**config.mk**
```make
export PLATFORM = asap7
export DESIGN_NAME = pipe_control_unit
export DESIGN_NICKNAME = d
export VERILOG_FILES = /design/src/rtl/ctrl_pkg.sv /design/src/rtl/control_decoder.sv /design/src/rtl/pipe_control_unit.sv
export SDC_FILE = /design/constraint.sdc
export NUM_CORES = 1
export LEC_CHECK = 0
export BUFFER_PORTS_ARGS = -buffer_cell BUFx2_ASAP7_75t_R
export CORE_ASPECT_RATIO = 0.9
export CORE_UTILIZATION = 53
export CORNER = TC
export DETAILED_ROUTE_END_ITERATION = 8
export PLACE_DENSITY = 0.88
export SLEW_MARGIN = 10
export SYNTH_ARGS = -nofsm -noshare
export SYNTH_HDL_FRONTEND = slang
export SYNTH_SLANG_ARGS = --single-unit
```
**constraint.sdc**
```tcl
# times in ps, capacitances in fF
create_clock -name Clk -period 440 [get_ports Clk]
set_clock_uncertainty 15 [all_clocks]
set_input_delay 22 -clock Clk [delete_from_list [all_inputs] [get_ports Clk]]
set_output_delay 22 -clock Clk [all_outputs]
set_load 1 [all_outputs]
```
**src/rtl/ctrl_pkg.sv**
```systemverilog
// Shared control-bundle layout, opcode constants and memory-size encodings
// for the pipelined MIPS control unit.
package ctrl_pkg;

  localparam int CTRL_W = 21;

  localparam int LINK_BIT      = 20;
  localparam int ALUOP_LSB     = 14;
  localparam int ALUSRC_BIT    = 13;
  localparam int BRANCH_BIT    = 12;
  localparam int JUMP_BIT      = 11;
  localparam int MEMREAD_BIT   = 10;
  localparam int MEMWRITE_BIT  = 9;
  localparam int MEMSIZE_LSB   = 7;
  localparam int MEMTOREG_BIT  = 6;
  localparam int REGWRITE_BIT  = 5;
  localparam int DEST_LSB      = 0;

  localparam logic [5:0] OP_RTYPE  = 6'b000000;
  localparam logic [5:0] OP_REGIMM = 6'b000001;
  localparam logic [5:0] OP_J      = 6'b000010;
  localparam logic [5:0] OP_JAL    = 6'b000011;
  localparam logic [5:0] OP_BEQ    = 6'b000100;
  localparam logic [5:0] OP_BNE    = 6'b000101;
  localparam logic [5:0] OP_BLEZ   = 6'b000110;
  localparam logic [5:0] OP_BGTZ   = 6'b000111;
  localparam logic [5:0] OP_ADDI   = 6'b001000;
  localparam logic [5:0] OP_ANDI   = 6'b001100;
  localparam logic [5:0] OP_ORI    = 6'b001101;
  localparam logic [5:0] OP_XORI   = 6'b001110;
  localparam logic [5:0] OP_LB     = 6'b100000;
  localparam logic [5:0] OP_LH     = 6'b100001;
  localparam logic [5:0] OP_LW     = 6'b100011;
  localparam logic [5:0] OP_SB     = 6'b101000;
  localparam logic [5:0] OP_SH     = 6'b101001;
  localparam logic [5:0] OP_SW     = 6'b101011;

  typedef enum logic [1:0] {
    MEM_WORD = 2'd0,
    MEM_HALF = 2'd1,
    MEM_BYTE = 2'd2
  } mem_size_e;

  typedef struct packed {
    logic       link;
    logic [5:0] alu_op;
    logic       alu_src;
    logic       branch;
    logic       jump;
    logic       mem_read;
    logic       mem_write;
    mem_size_e  mem_size;
    logic       mem_to_reg;
    logic       reg_write;
    logic [4:0] dest_reg;
  } ctrl_t;

  // Loads and stores share the low opcode bits: x11 word, x01 half, x00 byte.
  function automatic mem_size_e mem_size_of(input logic [5:0] op);
    case (op[1:0])
      2'b11:   return MEM_WORD;
      2'b01:   return MEM_HALF;
      default: return MEM_BYTE;
    endcase
  endfunction

endpackage

```
**src/rtl/control_decoder.sv**
```systemverilog
// Combinational ID-stage decoder: instruction word to control bundle,
// illegal-opcode flag and register-source information for hazard checks.
module control_decoder
  import ctrl_pkg::*;
#(
  parameter int OP_W     = 6,
  parameter int REG_W    = 5,
  parameter int LINK_REG = 31
) (
  input  logic [31:0]      instr_i,
  output ctrl_t            ctrl_o,
  output logic             illegal_o,
  output logic             uses_rt_o,
  output logic [REG_W-1:0] rs_o,
  output logic [REG_W-1:0] rt_o
);

  logic [OP_W-1:0]  op;
  logic [REG_W-1:0] rd;
  logic             unused_bits;

  assign op          = instr_i[31 -: OP_W];
  assign rs_o        = instr_i[25 -: REG_W];
  assign rt_o        = instr_i[20 -: REG_W];
  assign rd          = instr_i[15 -: REG_W];
  assign unused_bits = ^instr_i[10:0];

  always_comb begin
    ctrl_o        = '0;
    illegal_o     = 1'b0;
    uses_rt_o     = 1'b0;
    ctrl_o.alu_op = op;
    case (op)
      OP_RTYPE: begin
        ctrl_o.dest_reg   = rd;
        ctrl_o.reg_write  = 1'b1;
        ctrl_o.mem_to_reg = 1'b1;
        uses_rt_o         = 1'b1;
      end
      OP_ADDI, OP_ANDI, OP_ORI, OP_XORI: begin
        ctrl_o.dest_reg   = rt_o;
        ctrl_o.alu_src    = 1'b1;
        ctrl_o.reg_write  = 1'b1;
        ctrl_o.mem_to_reg = 1'b1;
      end
      OP_LW, OP_LH, OP_LB: begin
        ctrl_o.dest_reg  = rt_o;
        ctrl_o.alu_src   = 1'b1;
        ctrl_o.mem_read  = 1'b1;
        ctrl_o.reg_write = 1'b1;
        ctrl_o.mem_size  = mem_size_of(op);
      end
      OP_SW, OP_SH, OP_SB: begin
        ctrl_o.alu_src   = 1'b1;
        ctrl_o.mem_write = 1'b1;
        ctrl_o.mem_size  = mem_size_of(op);
        uses_rt_o        = 1'b1;
      end
      OP_BEQ, OP_BNE: begin
        ctrl_o.branch = 1'b1;
        uses_rt_o     = 1'b1;
      end
      OP_BLEZ, OP_BGTZ, OP_REGIMM: ctrl_o.branch = 1'b1;
      OP_J: ctrl_o.jump = 1'b1;
      OP_JAL: begin
        ctrl_o.jump      = 1'b1;
        ctrl_o.link      = 1'b1;
        ctrl_o.reg_write = 1'b1;
        ctrl_o.dest_reg  = 5'(LINK_REG);
      end
      default: begin
        ctrl_o    = '0;
        illegal_o = 1'b1;
      end
    endcase
    // $zero is hardwired, so a write to it is never architecturally visible.
    if (ctrl_o.dest_reg == '0) ctrl_o.reg_write = 1'b0;
  end

endmodule

```
**src/rtl/pipe_control_unit.sv**
```systemverilog
// Pipelined control unit: ID/EX, EX/MEM and MEM/WB control registers with
// load-use stall insertion, branch flush and saturating event counters.
module pipe_control_unit
  import ctrl_pkg::*;
#(
  parameter int OP_W     = 6,
  parameter int REG_W    = 5,
  parameter int LINK_REG = 31,
  parameter int CNT_W    = 16
) (
  input  logic              Clk,
  input  logic              Rst,
  input  logic [31:0]       Instruction,
  input  logic              InstrValid,
  input  logic              Flush,
  output logic [CTRL_W-1:0] ExCtrl,
  output logic [CTRL_W-1:0] MemCtrl,
  output logic [CTRL_W-1:0] WbCtrl,
  output logic              Stall,
  output logic              PCWrite,
  output logic              IfIdWrite,
  output logic              IfIdFlush,
  output logic              IllegalOp,
  output logic [CNT_W-1:0]  StallCount,
  output logic [CNT_W-1:0]  FlushCount
);

  ctrl_t            dec;
  logic             dec_illegal;
  logic             uses_rt;
  logic [REG_W-1:0] rs;
  logic [REG_W-1:0] rt;

  ctrl_t            ex_q, ex_d, mem_q, wb_q;
  logic             illegal_q, illegal_d;
  logic [CNT_W-1:0] stall_cnt_q, stall_cnt_d;
  logic [CNT_W-1:0] flush_cnt_q, flush_cnt_d;

  control_decoder #(
    .OP_W    (OP_W),
    .REG_W   (REG_W),
    .LINK_REG(LINK_REG)
  ) u_decoder (
    .instr_i  (Instruction),
    .ctrl_o   (dec),
    .illegal_o(dec_illegal),
    .uses_rt_o(uses_rt),
    .rs_o     (rs),
    .rt_o     (rt)
  );

  // Load in EX whose destination is read by the instruction now in ID.
  always_comb begin
    Stall = InstrValid & ex_q.mem_read & (ex_q.dest_reg != '0) &
            ((ex_q.dest_reg == rs) | (uses_rt & (ex_q.dest_reg == rt)));
  end

  assign PCWrite   = ~Stall | Flush;
  assign IfIdWrite = ~Stall | Flush;
  assign IfIdFlush = Flush;

  always_comb begin
    ex_d        = dec;
    illegal_d   = illegal_q | (InstrValid & dec_illegal);
    stall_cnt_d = stall_cnt_q;
    flush_cnt_d = flush_cnt_q;
    if (Flush || Stall || !InstrValid) ex_d = '0;
    if (Stall && !Flush && !(&stall_cnt_q)) stall_cnt_d = stall_cnt_q + 1'b1;
    if (Flush && !(&flush_cnt_q)) flush_cnt_d = flush_cnt_q + 1'b1;
  end

  always_ff @(posedge Clk or negedge Rst) begin
    if (!Rst) begin
      ex_q        <= '0;
      mem_q       <= '0;
      wb_q        <= '0;
      illegal_q   <= 1'b0;
      stall_cnt_q <= '0;
      flush_cnt_q <= '0;
    end else begin
      ex_q        <= ex_d;
      mem_q       <= ex_q;
      wb_q        <= mem_q;
      illegal_q   <= illegal_d;
      stall_cnt_q <= stall_cnt_d;
      flush_cnt_q <= flush_cnt_d;
    end
  end

  assign ExCtrl     = ex_q;
  assign MemCtrl    = mem_q;
  assign WbCtrl     = wb_q;
  assign IllegalOp  = illegal_q;
  assign StallCount = stall_cnt_q;
  assign FlushCount = flush_cnt_q;

endmodule

```
==> metrics.txt, run 1 <==
synthesized area per cell=0.158 um2; antenna fix cells=0; M2 WL=343 um; M4 WL=133 um; maximum vdd drop=0.00365 V; first-pass GRT wire length=1890 um; Placement Setup Slack=76.6 ps; slowest CP cell=DFFASRHQNx1; pin count of the biggest net entering global routing=40; std cell rows=36; cells after synthesis=372; Top Family by Delay on Critical Path=flip-flops; Pins Over Slew Limit=0; synth warn=1; Initial Util=0.547; failing checks=negative hold slack; drt first pass iters=4; Static Leak=58.0 nW; FFs w/ async S/R, synth=1.00; crit end category=primary output; Iteration-0 DRC Markers=76; mean routed wirelength per cell=1.63 um; Worst Setup Slack, final=66.0 ps; worst-margin pin slew=155 ps; DIE AREA=157 um2; number of global-route vias before repair=4106; GRT Total Usage=0.0922; power per cell area=5660 nW/um2; Synth top cells by count=105 x INVx1, 93 x DFFASRHQNx1, 23 x AND2x2, 23 x AND3x1, 12 x XNOR2x2; H-tree levels=3; Util after Layout=0.734; Clock Path Buffers=2; post-cts sizing count=0; Die Width=13.1 um; Yosys reg bits=93; Yosys top cell area share=0.599; final setup fails=0; Slew headroom=0.515; final setup TNS=0 ps; drt drc=0; Cell Count Post-Placement=650; Max Clk Rate=2670 MHz; Final Cell Area=79.0 um2; CP arrival=337 ps; Data required, critical path=403 ps; final period utilization=0.850; Final nets=671; Worst-path clk slew=33 ps; Antenna Nets Post-Route=0; TritonCTS Sinks=93; IO buf count=121; post-route insts no fill=712; Post-CTS Setup Inserts=0; CTS tree=done; CP cell instances=XOR2x2 -> AND5x1 -> OA211x2 -> AO21x2 -> AND2x2 -> INVx2 -> BUFx2; Synth area leader=DFFASRHQNx1; die height=12.0 um; total number of vias=4162; status=finished with violations; P&R area growth vs syn=34.3%; Crit path largest cell delay=76 ps; unique cell type count in the Yosys netlist=37; Worst Setup Start Kind=register; GPL Wtd Cong=0.569; buffers and inverters on the worst path=2; Synth area leaders=DFFASRHQNx1 60%, INVx1 7.8%, AND2x2 3.4%, AND3x1 3.4%, XNOR2x2 3.3%; Clk Tree Root Cell=BUFx4; Tot Pwr=0.447 mW; M3 WL=616 um; via-per-instance ratio=5.85; MaxCap Viol Count=0; minimum clock period=374 ps; critical path type=register to primary output; area post-placement=73.0 um2; final hold slack=-2.82 ps; most common cell in the netlist=INVx1; share of cells above drive strength 1=0.386; HP Class=input port to asynchronous set/reset pin; final number of hold-violating endpoints=6; gr ovfl total=0; RSZ-0062 raised after global routing=no; IO Pins=136; Top FF cell, synth=DFFASRHQNx1; clock buffer count from CTS=9; Core ar.=108 um2; Synth Cell Area=58.8 um2; Post-Route WL=1160 um; DP HPWL=864 um; Seq/Total Area, Yosys=0.599; Critical Path Fanout Max=5; Skew-Pair Late Insertion Delay=67 ps
-- kinds of logic (layout without fill, tap and decap cells) --
family | Yosys count | after routing | share of synthesized area
flops | 93 | 93 | 0.599
compound gates | 41 | 41 | 0.0798
simple gates | 90 | 90 | 0.142
xor+xnor | 28 | 28 | 0.0786
buf+inv | 118 | 292 | 0.0984
other cells | 2 | 96 | 0.00149
-- worst min-delay path, delay by kind of cell --
family / cells / cell delay [ps]
buffers and inverters: 4 / 92
-- area by class of cell --
class | instances | area (um2)
Sequential cell | 93 | 35.3
Tie cell | 96 | 4.20
Tap cell | 72 | 2.10
Inverter | 107 | 4.74
Multi-Input combinational cell | 159 | 17.7
Fill cell | 523 | 28.6
Timing Repair Buffer | 169 | 12.4
Clock inverter | 6 | 1.53
Clock buffer | 10 | 1.12
-- sequential cells by signal, summed over array words and instances, names as in the netlist --
| name | cells |
|---|---|
| MemCtrl | 20 |
| FlushCount | 16 |
| StallCount | 16 |
| WbCtrl | 20 |
| ExCtrl | 20 |
| IllegalOp | 1 |
-- cells in the final DEF (no fill, tap or decap), types with 3 or more instances in the layout --
cell type	n
BUFx2	166
INVx1	105
DFFASRHQNx1	93
TIEHIx1	93
AND2x2	23
AND3x1	23
XNOR2x2	12
XNOR2x1	9
BUFx4	9
NOR2x1	8
AO21x1	8
OR3x1	8
XOR2x2	7
OR4x1	7
OAI21x1	7
OA21x2	6
OR5x1	6
OA211x2	5
NAND2x1	4
AO221x1	4
AOI21x1	4
AND5x1	3
OR2x2	3
TIELOx1	3
BUFx3	3
-- worst paths after layout --
path / start / to / slack (ps) / depth (start not counted)
setup reg to reg: StallCount[2] / StallCount[10] / 69 / 7
max in group asynchronous: Rst / ExCtrl[20] / 286 / 5
hold reg to reg: ExCtrl[17] / MemCtrl[17] / 29 / 1
setup / recovery: ExCtrl[2] / IfIdWrite / 66 / 7
hold / removal: Rst / StallCount[0] / -3 / 4
min in group Clk: Flush / FlushCount[0] / 4 / 4
-- what timing repair did --
item	CTS	global route
endpoints found under the setup margin	0	0
endpoints found under the hold margin	97	1
hold buffers	45	1
-- power breakdown --
group	switching (mW)	total [mW]	internal, mW
sequential	0.0139	0.201	0.187
combinational	0.0450	0.0917	0.0467
clock	0.0974	0.155	0.0575
-- per-layer routing --
| layer | part of all wire | track usage | vias to the layer above |
|---|---|---|---|
| M6 | 0 | 0 | 0 |
| M3 | 0.53 | 0.200 | 303 |
| M7 | 0 | 0 | - |
| M4 | 0.11 | 0.0292 | 85 |
| M2 | 0.30 | 0.188 | 2220 |
| M5 | 0.054 | 0.0341 | 0 |
| M1 | - | - | 1554 |
Note: power is estimated with default switching activity, not from simulation.
==> run 2: changes to the inputs <==
--- a/config.mk
+++ b/config.mk
@@ -5,9 +5,10 @@
 export SDC_FILE = /design/constraint.sdc
 export NUM_CORES = 1
 export LEC_CHECK = 0
+export ABC_AREA = 1
 export BUFFER_PORTS_ARGS = -buffer_cell BUFx2_ASAP7_75t_R
 export CORE_ASPECT_RATIO = 0.9
-export CORE_UTILIZATION = 53
+export CORE_UTILIZATION = 54
 export CORNER = TC
 export DETAILED_ROUTE_END_ITERATION = 8
 export PLACE_DENSITY = 0.88
==> constraint.sdc (replaced) <==
# times in ps, capacitances in fF
create_clock -name Clk -period 365 [get_ports Clk]
set_clock_uncertainty 15 [all_clocks]
set_input_delay 18.25 -clock Clk [delete_from_list [all_inputs] [get_ports Clk]]
set_output_delay 18.25 -clock Clk [all_outputs]
set_load 1 [all_outputs]
==> metrics.txt, run 2 <==
HP Class=input port to register (was input port to asynchronous set/reset pin); antenna fix cells=0 (unchanged); Yosys reg bits=93 (unchanged); final setup fails=0 (unchanged); Worst-path clk slew=26 ps (was 33 ps); most frequent cells in the layout=158 x BUFx2, 96 x INVx1, 93 x DFFASRHQNx1, 93 x TIEHIx1, 35 x OAI21x1 (was 166 x BUFx2, 105 x INVx1, 93 x DFFASRHQNx1, 93 x TIEHIx1); M2 WL=417 um (was 343 um); final period utilization=0.963; Initial Util=0.547 (about the same); gr busiest metal=M3 (unchanged); Max Clk Rate=2840 MHz; status=finished clean (was finished with violations); M4 usage=0.0351 (was 0.0292); unique cell type count in the Yosys netlist=36 (was 37); IO Pins=136 (unchanged); H-tree levels=3 (unchanged); most used cell, CP=BUFx6f; Clk Tree Root Cell=BUFx4 (unchanged); DP HPWL=952 um (was 864 um); IO buf count=121 (unchanged); first-pass GRT wire length=2040 um (was 1890 um); FFs w/ async S/R, synth=1.00 (unchanged); Pins Over Slew Limit=0 (unchanged); Synth area leaders=DFFASRHQNx1 52%, XOR2x2 7.6%, INVx1 6.4%, OAI21x1 6.0%, NOR2x1 3.6% (was DFFASRHQNx1 60%, INVx1 7.8%, AND2x2 3.4%, AND3x1 3.4%, XNOR2x2 3.3%); Top FF cell, synth=DFFASRHQNx1 (unchanged); critical path type=register to primary output (unchanged); register area=35.3 um2 (unchanged); number of global-route vias before repair=4397 (was 4106); power per cell area=6060 nW/um2 (was 5660 nW/um2); Yosys top cell area share=0.520 (was 0.599); Multi-input gate area=25.4 um2 (was 17.7 um2); M3 usage=0.192 (was 0.200); pin count of the biggest net entering global routing=42 (was 40); share of cells above drive strength 1=0.412 (was 0.386); CP cell instances=INVx1 -> OR5x1 -> NAND3x1 -> INVx2 -> NAND3x2 -> BUFx6f -> BUFx6f (was XOR2x2 -> AND5x1 -> OA211x2 -> AO21x2 -> AND2x2 -> INVx2 -> BUFx2); Skew-Pair Late Insertion Delay=64 ps (was 67 ps); Critical Path Fanout Max=8 (was 5); Synth area leader=DFFASRHQNx1 (unchanged); mean routed wirelength per cell=1.60 um (was 1.63 um); Core ar.=124 um2 (was 108 um2); via-per-instance ratio=5.71 (was 5.85); synthesized area per cell=0.157 um2 (was 0.158 um2); GRT Total Usage=0.0900 (was 0.0922); MaxCap Viol Count=0 (unchanged); maximum vdd drop=0.00236 V (was 0.00365 V); clock buffer count from CTS=9 (unchanged); most common cell in the netlist=INVx1 (unchanged); drt drc=0 (unchanged); Slew headroom=0.410 (was 0.515); Crit path largest cell delay=72 ps (was 76 ps); Tot Pwr=0.534 mW (was 0.447 mW); Post-Route WL=1250 um (was 1160 um); RSZ-0062 raised after global routing=yes (was no); Worst Setup Start Kind=register (unchanged); total number of vias=4490 (was 4162); fillers=564 (was 523); M4 WL=131 um (was 133 um); Seq/Total Area, Yosys=0.520 (was 0.599); slowest CP cell=DFFASRHQNx1 (unchanged); drt first pass iters=4 (unchanged); gr ovfl total=0 (unchanged); GPL Wtd Cong=0.529 (was 0.569); DIE AREA=174 um2 (was 157 um2); Clock Path Buffers=2 (unchanged); Iteration-0 DRC Markers=86 (was 76); P&R area growth vs syn=29.9% (was 34.3%); Die Width=13.8 um (was 13.1 um); minimum clock period=352 ps; Data required, critical path=332 ps (was 403 ps); crit end category=primary output (unchanged); Antenna Nets Post-Route=0 (unchanged); M3 WL=654 um (was 616 um); commonest non-fill, non-tap cell in the layout=BUFx2 (unchanged); CP arrival=318 ps (was 337 ps); final hold slack=4.89 ps (was -2.82 ps); Synth Cell Area=67.8 um2 (was 58.8 um2); synth warn=1 (unchanged); CTS tree=done (unchanged); final number of hold-violating endpoints=0 (was 6); cells after synthesis=433 (was 372); die height=12.6 um (was 12.0 um); Synth top cells by count=99 x INVx1, 93 x DFFASRHQNx1, 35 x OAI21x1 (was 105 x INVx1, 93 x DFFASRHQNx1, 23 x AND2x2, 23 x AND3x1, 12 x XNOR2x2); GR Util M2=0.182 (was 0.188); final setup TNS=0 ps (unchanged); TritonCTS Sinks=93 (unchanged); worst-margin pin slew=189 ps (was 155 ps); post-route insts no fill=786 (was 712); Final nets=739 (was 671); Cell Count Post-Placement=720 (was 650); std cell rows=39 (was 36); Static Leak=69.2 nW (was 58.0 nW)
[run 2: per-layer routing]
| metal | vias to the layer above | share of wire |
|---|---|---|
| M2 | 2391 | 0.33 |
| M7 | - | 0 |
| M4 | 83 | 0.10 |
| M3 | 304 | 0.52 |
| M5 | 0 | 0.040 |
| M1 | 1712 | - |
| M6 | 0 | 0 |
[run 2: final cells by class]
cell class	instances	area share
clock inverters	2	0.00166
flip-flops and latches	93	0.400
repair buffers	179	0.155
multi-input cells	209	0.288
clock buffers	14	0.0199
inverters	115	0.0614
well taps	78	0.0258
tie cells	96	0.0477
[run 2: worst max-delay path, delay by kind of cell, from the launching register on]
kind | cells | cell delay, ps
buffers and inverters | 4 | 80
flip-flops | 1 | 72
AND/OR/NAND/NOR | 3 | 99
[run 2: path summary, 6_finish.rpt]
| path | start | to | slack, ps | cells past startpoint |
|---|---|---|---|---|
| max | ExCtrl[1] | PCWrite | 13 | 7 |
| min | Instruction[31] | ExCtrl[8] | 5 | 5 |
| max reg2reg | StallCount[0] | StallCount[1] | 14 | 9 |
| min reg2reg | MemCtrl[4] | WbCtrl[4] | 30 | 1 |
| max in group asynchronous | Rst | FlushCount[8] | 244 | 6 |
| min in group asynchronous | Rst | ExCtrl[19] | 16 | 6 |
[run 2: power by group]
part | switching (mW) | total, mW | internal [mW]
clock | 0.0983 | 0.189 | 0.0905
sequential | 0.0130 | 0.216 | 0.203
combinational | 0.0692 | 0.129 | 0.0597
[run 2: metrics by stage]
step | setup WS [ps] | utilization | cell area [um2]
after floorplan | 34.4 | - | 71.9
after global placement | 17.5 | 0.663 | 82.1
after detailed placement | 10.3 | 0.663 | 82.1
after CTS | 0.244 | 0.700 | 86.8
after global routing | -2.45 | 0.711 | 88.1
final | 13.4 | 0.711 | 88.1
[run 2: kinds of logic after synthesis]
kind of cell / count (synthesis) / synth area share
AOI/OAI and AO/OA: 60 / 0.0987
DFF: 93 / 0.520
and+or+nand+nor: 112 / 0.188
xor gates and xnor gates: 37 / 0.0875
other: 2 / 0.00129
buffers and inverters: 129 / 0.104
[run 2: what timing repair did]
item                                   CTS  global route
resized for setup                        3             7
setup buffers                            2            10
cloned                                   0             0
pin swaps                                1             8
setup endpoints to repair                1             5
endpoints found under the hold margin   67             4
hold buffers                            35             3
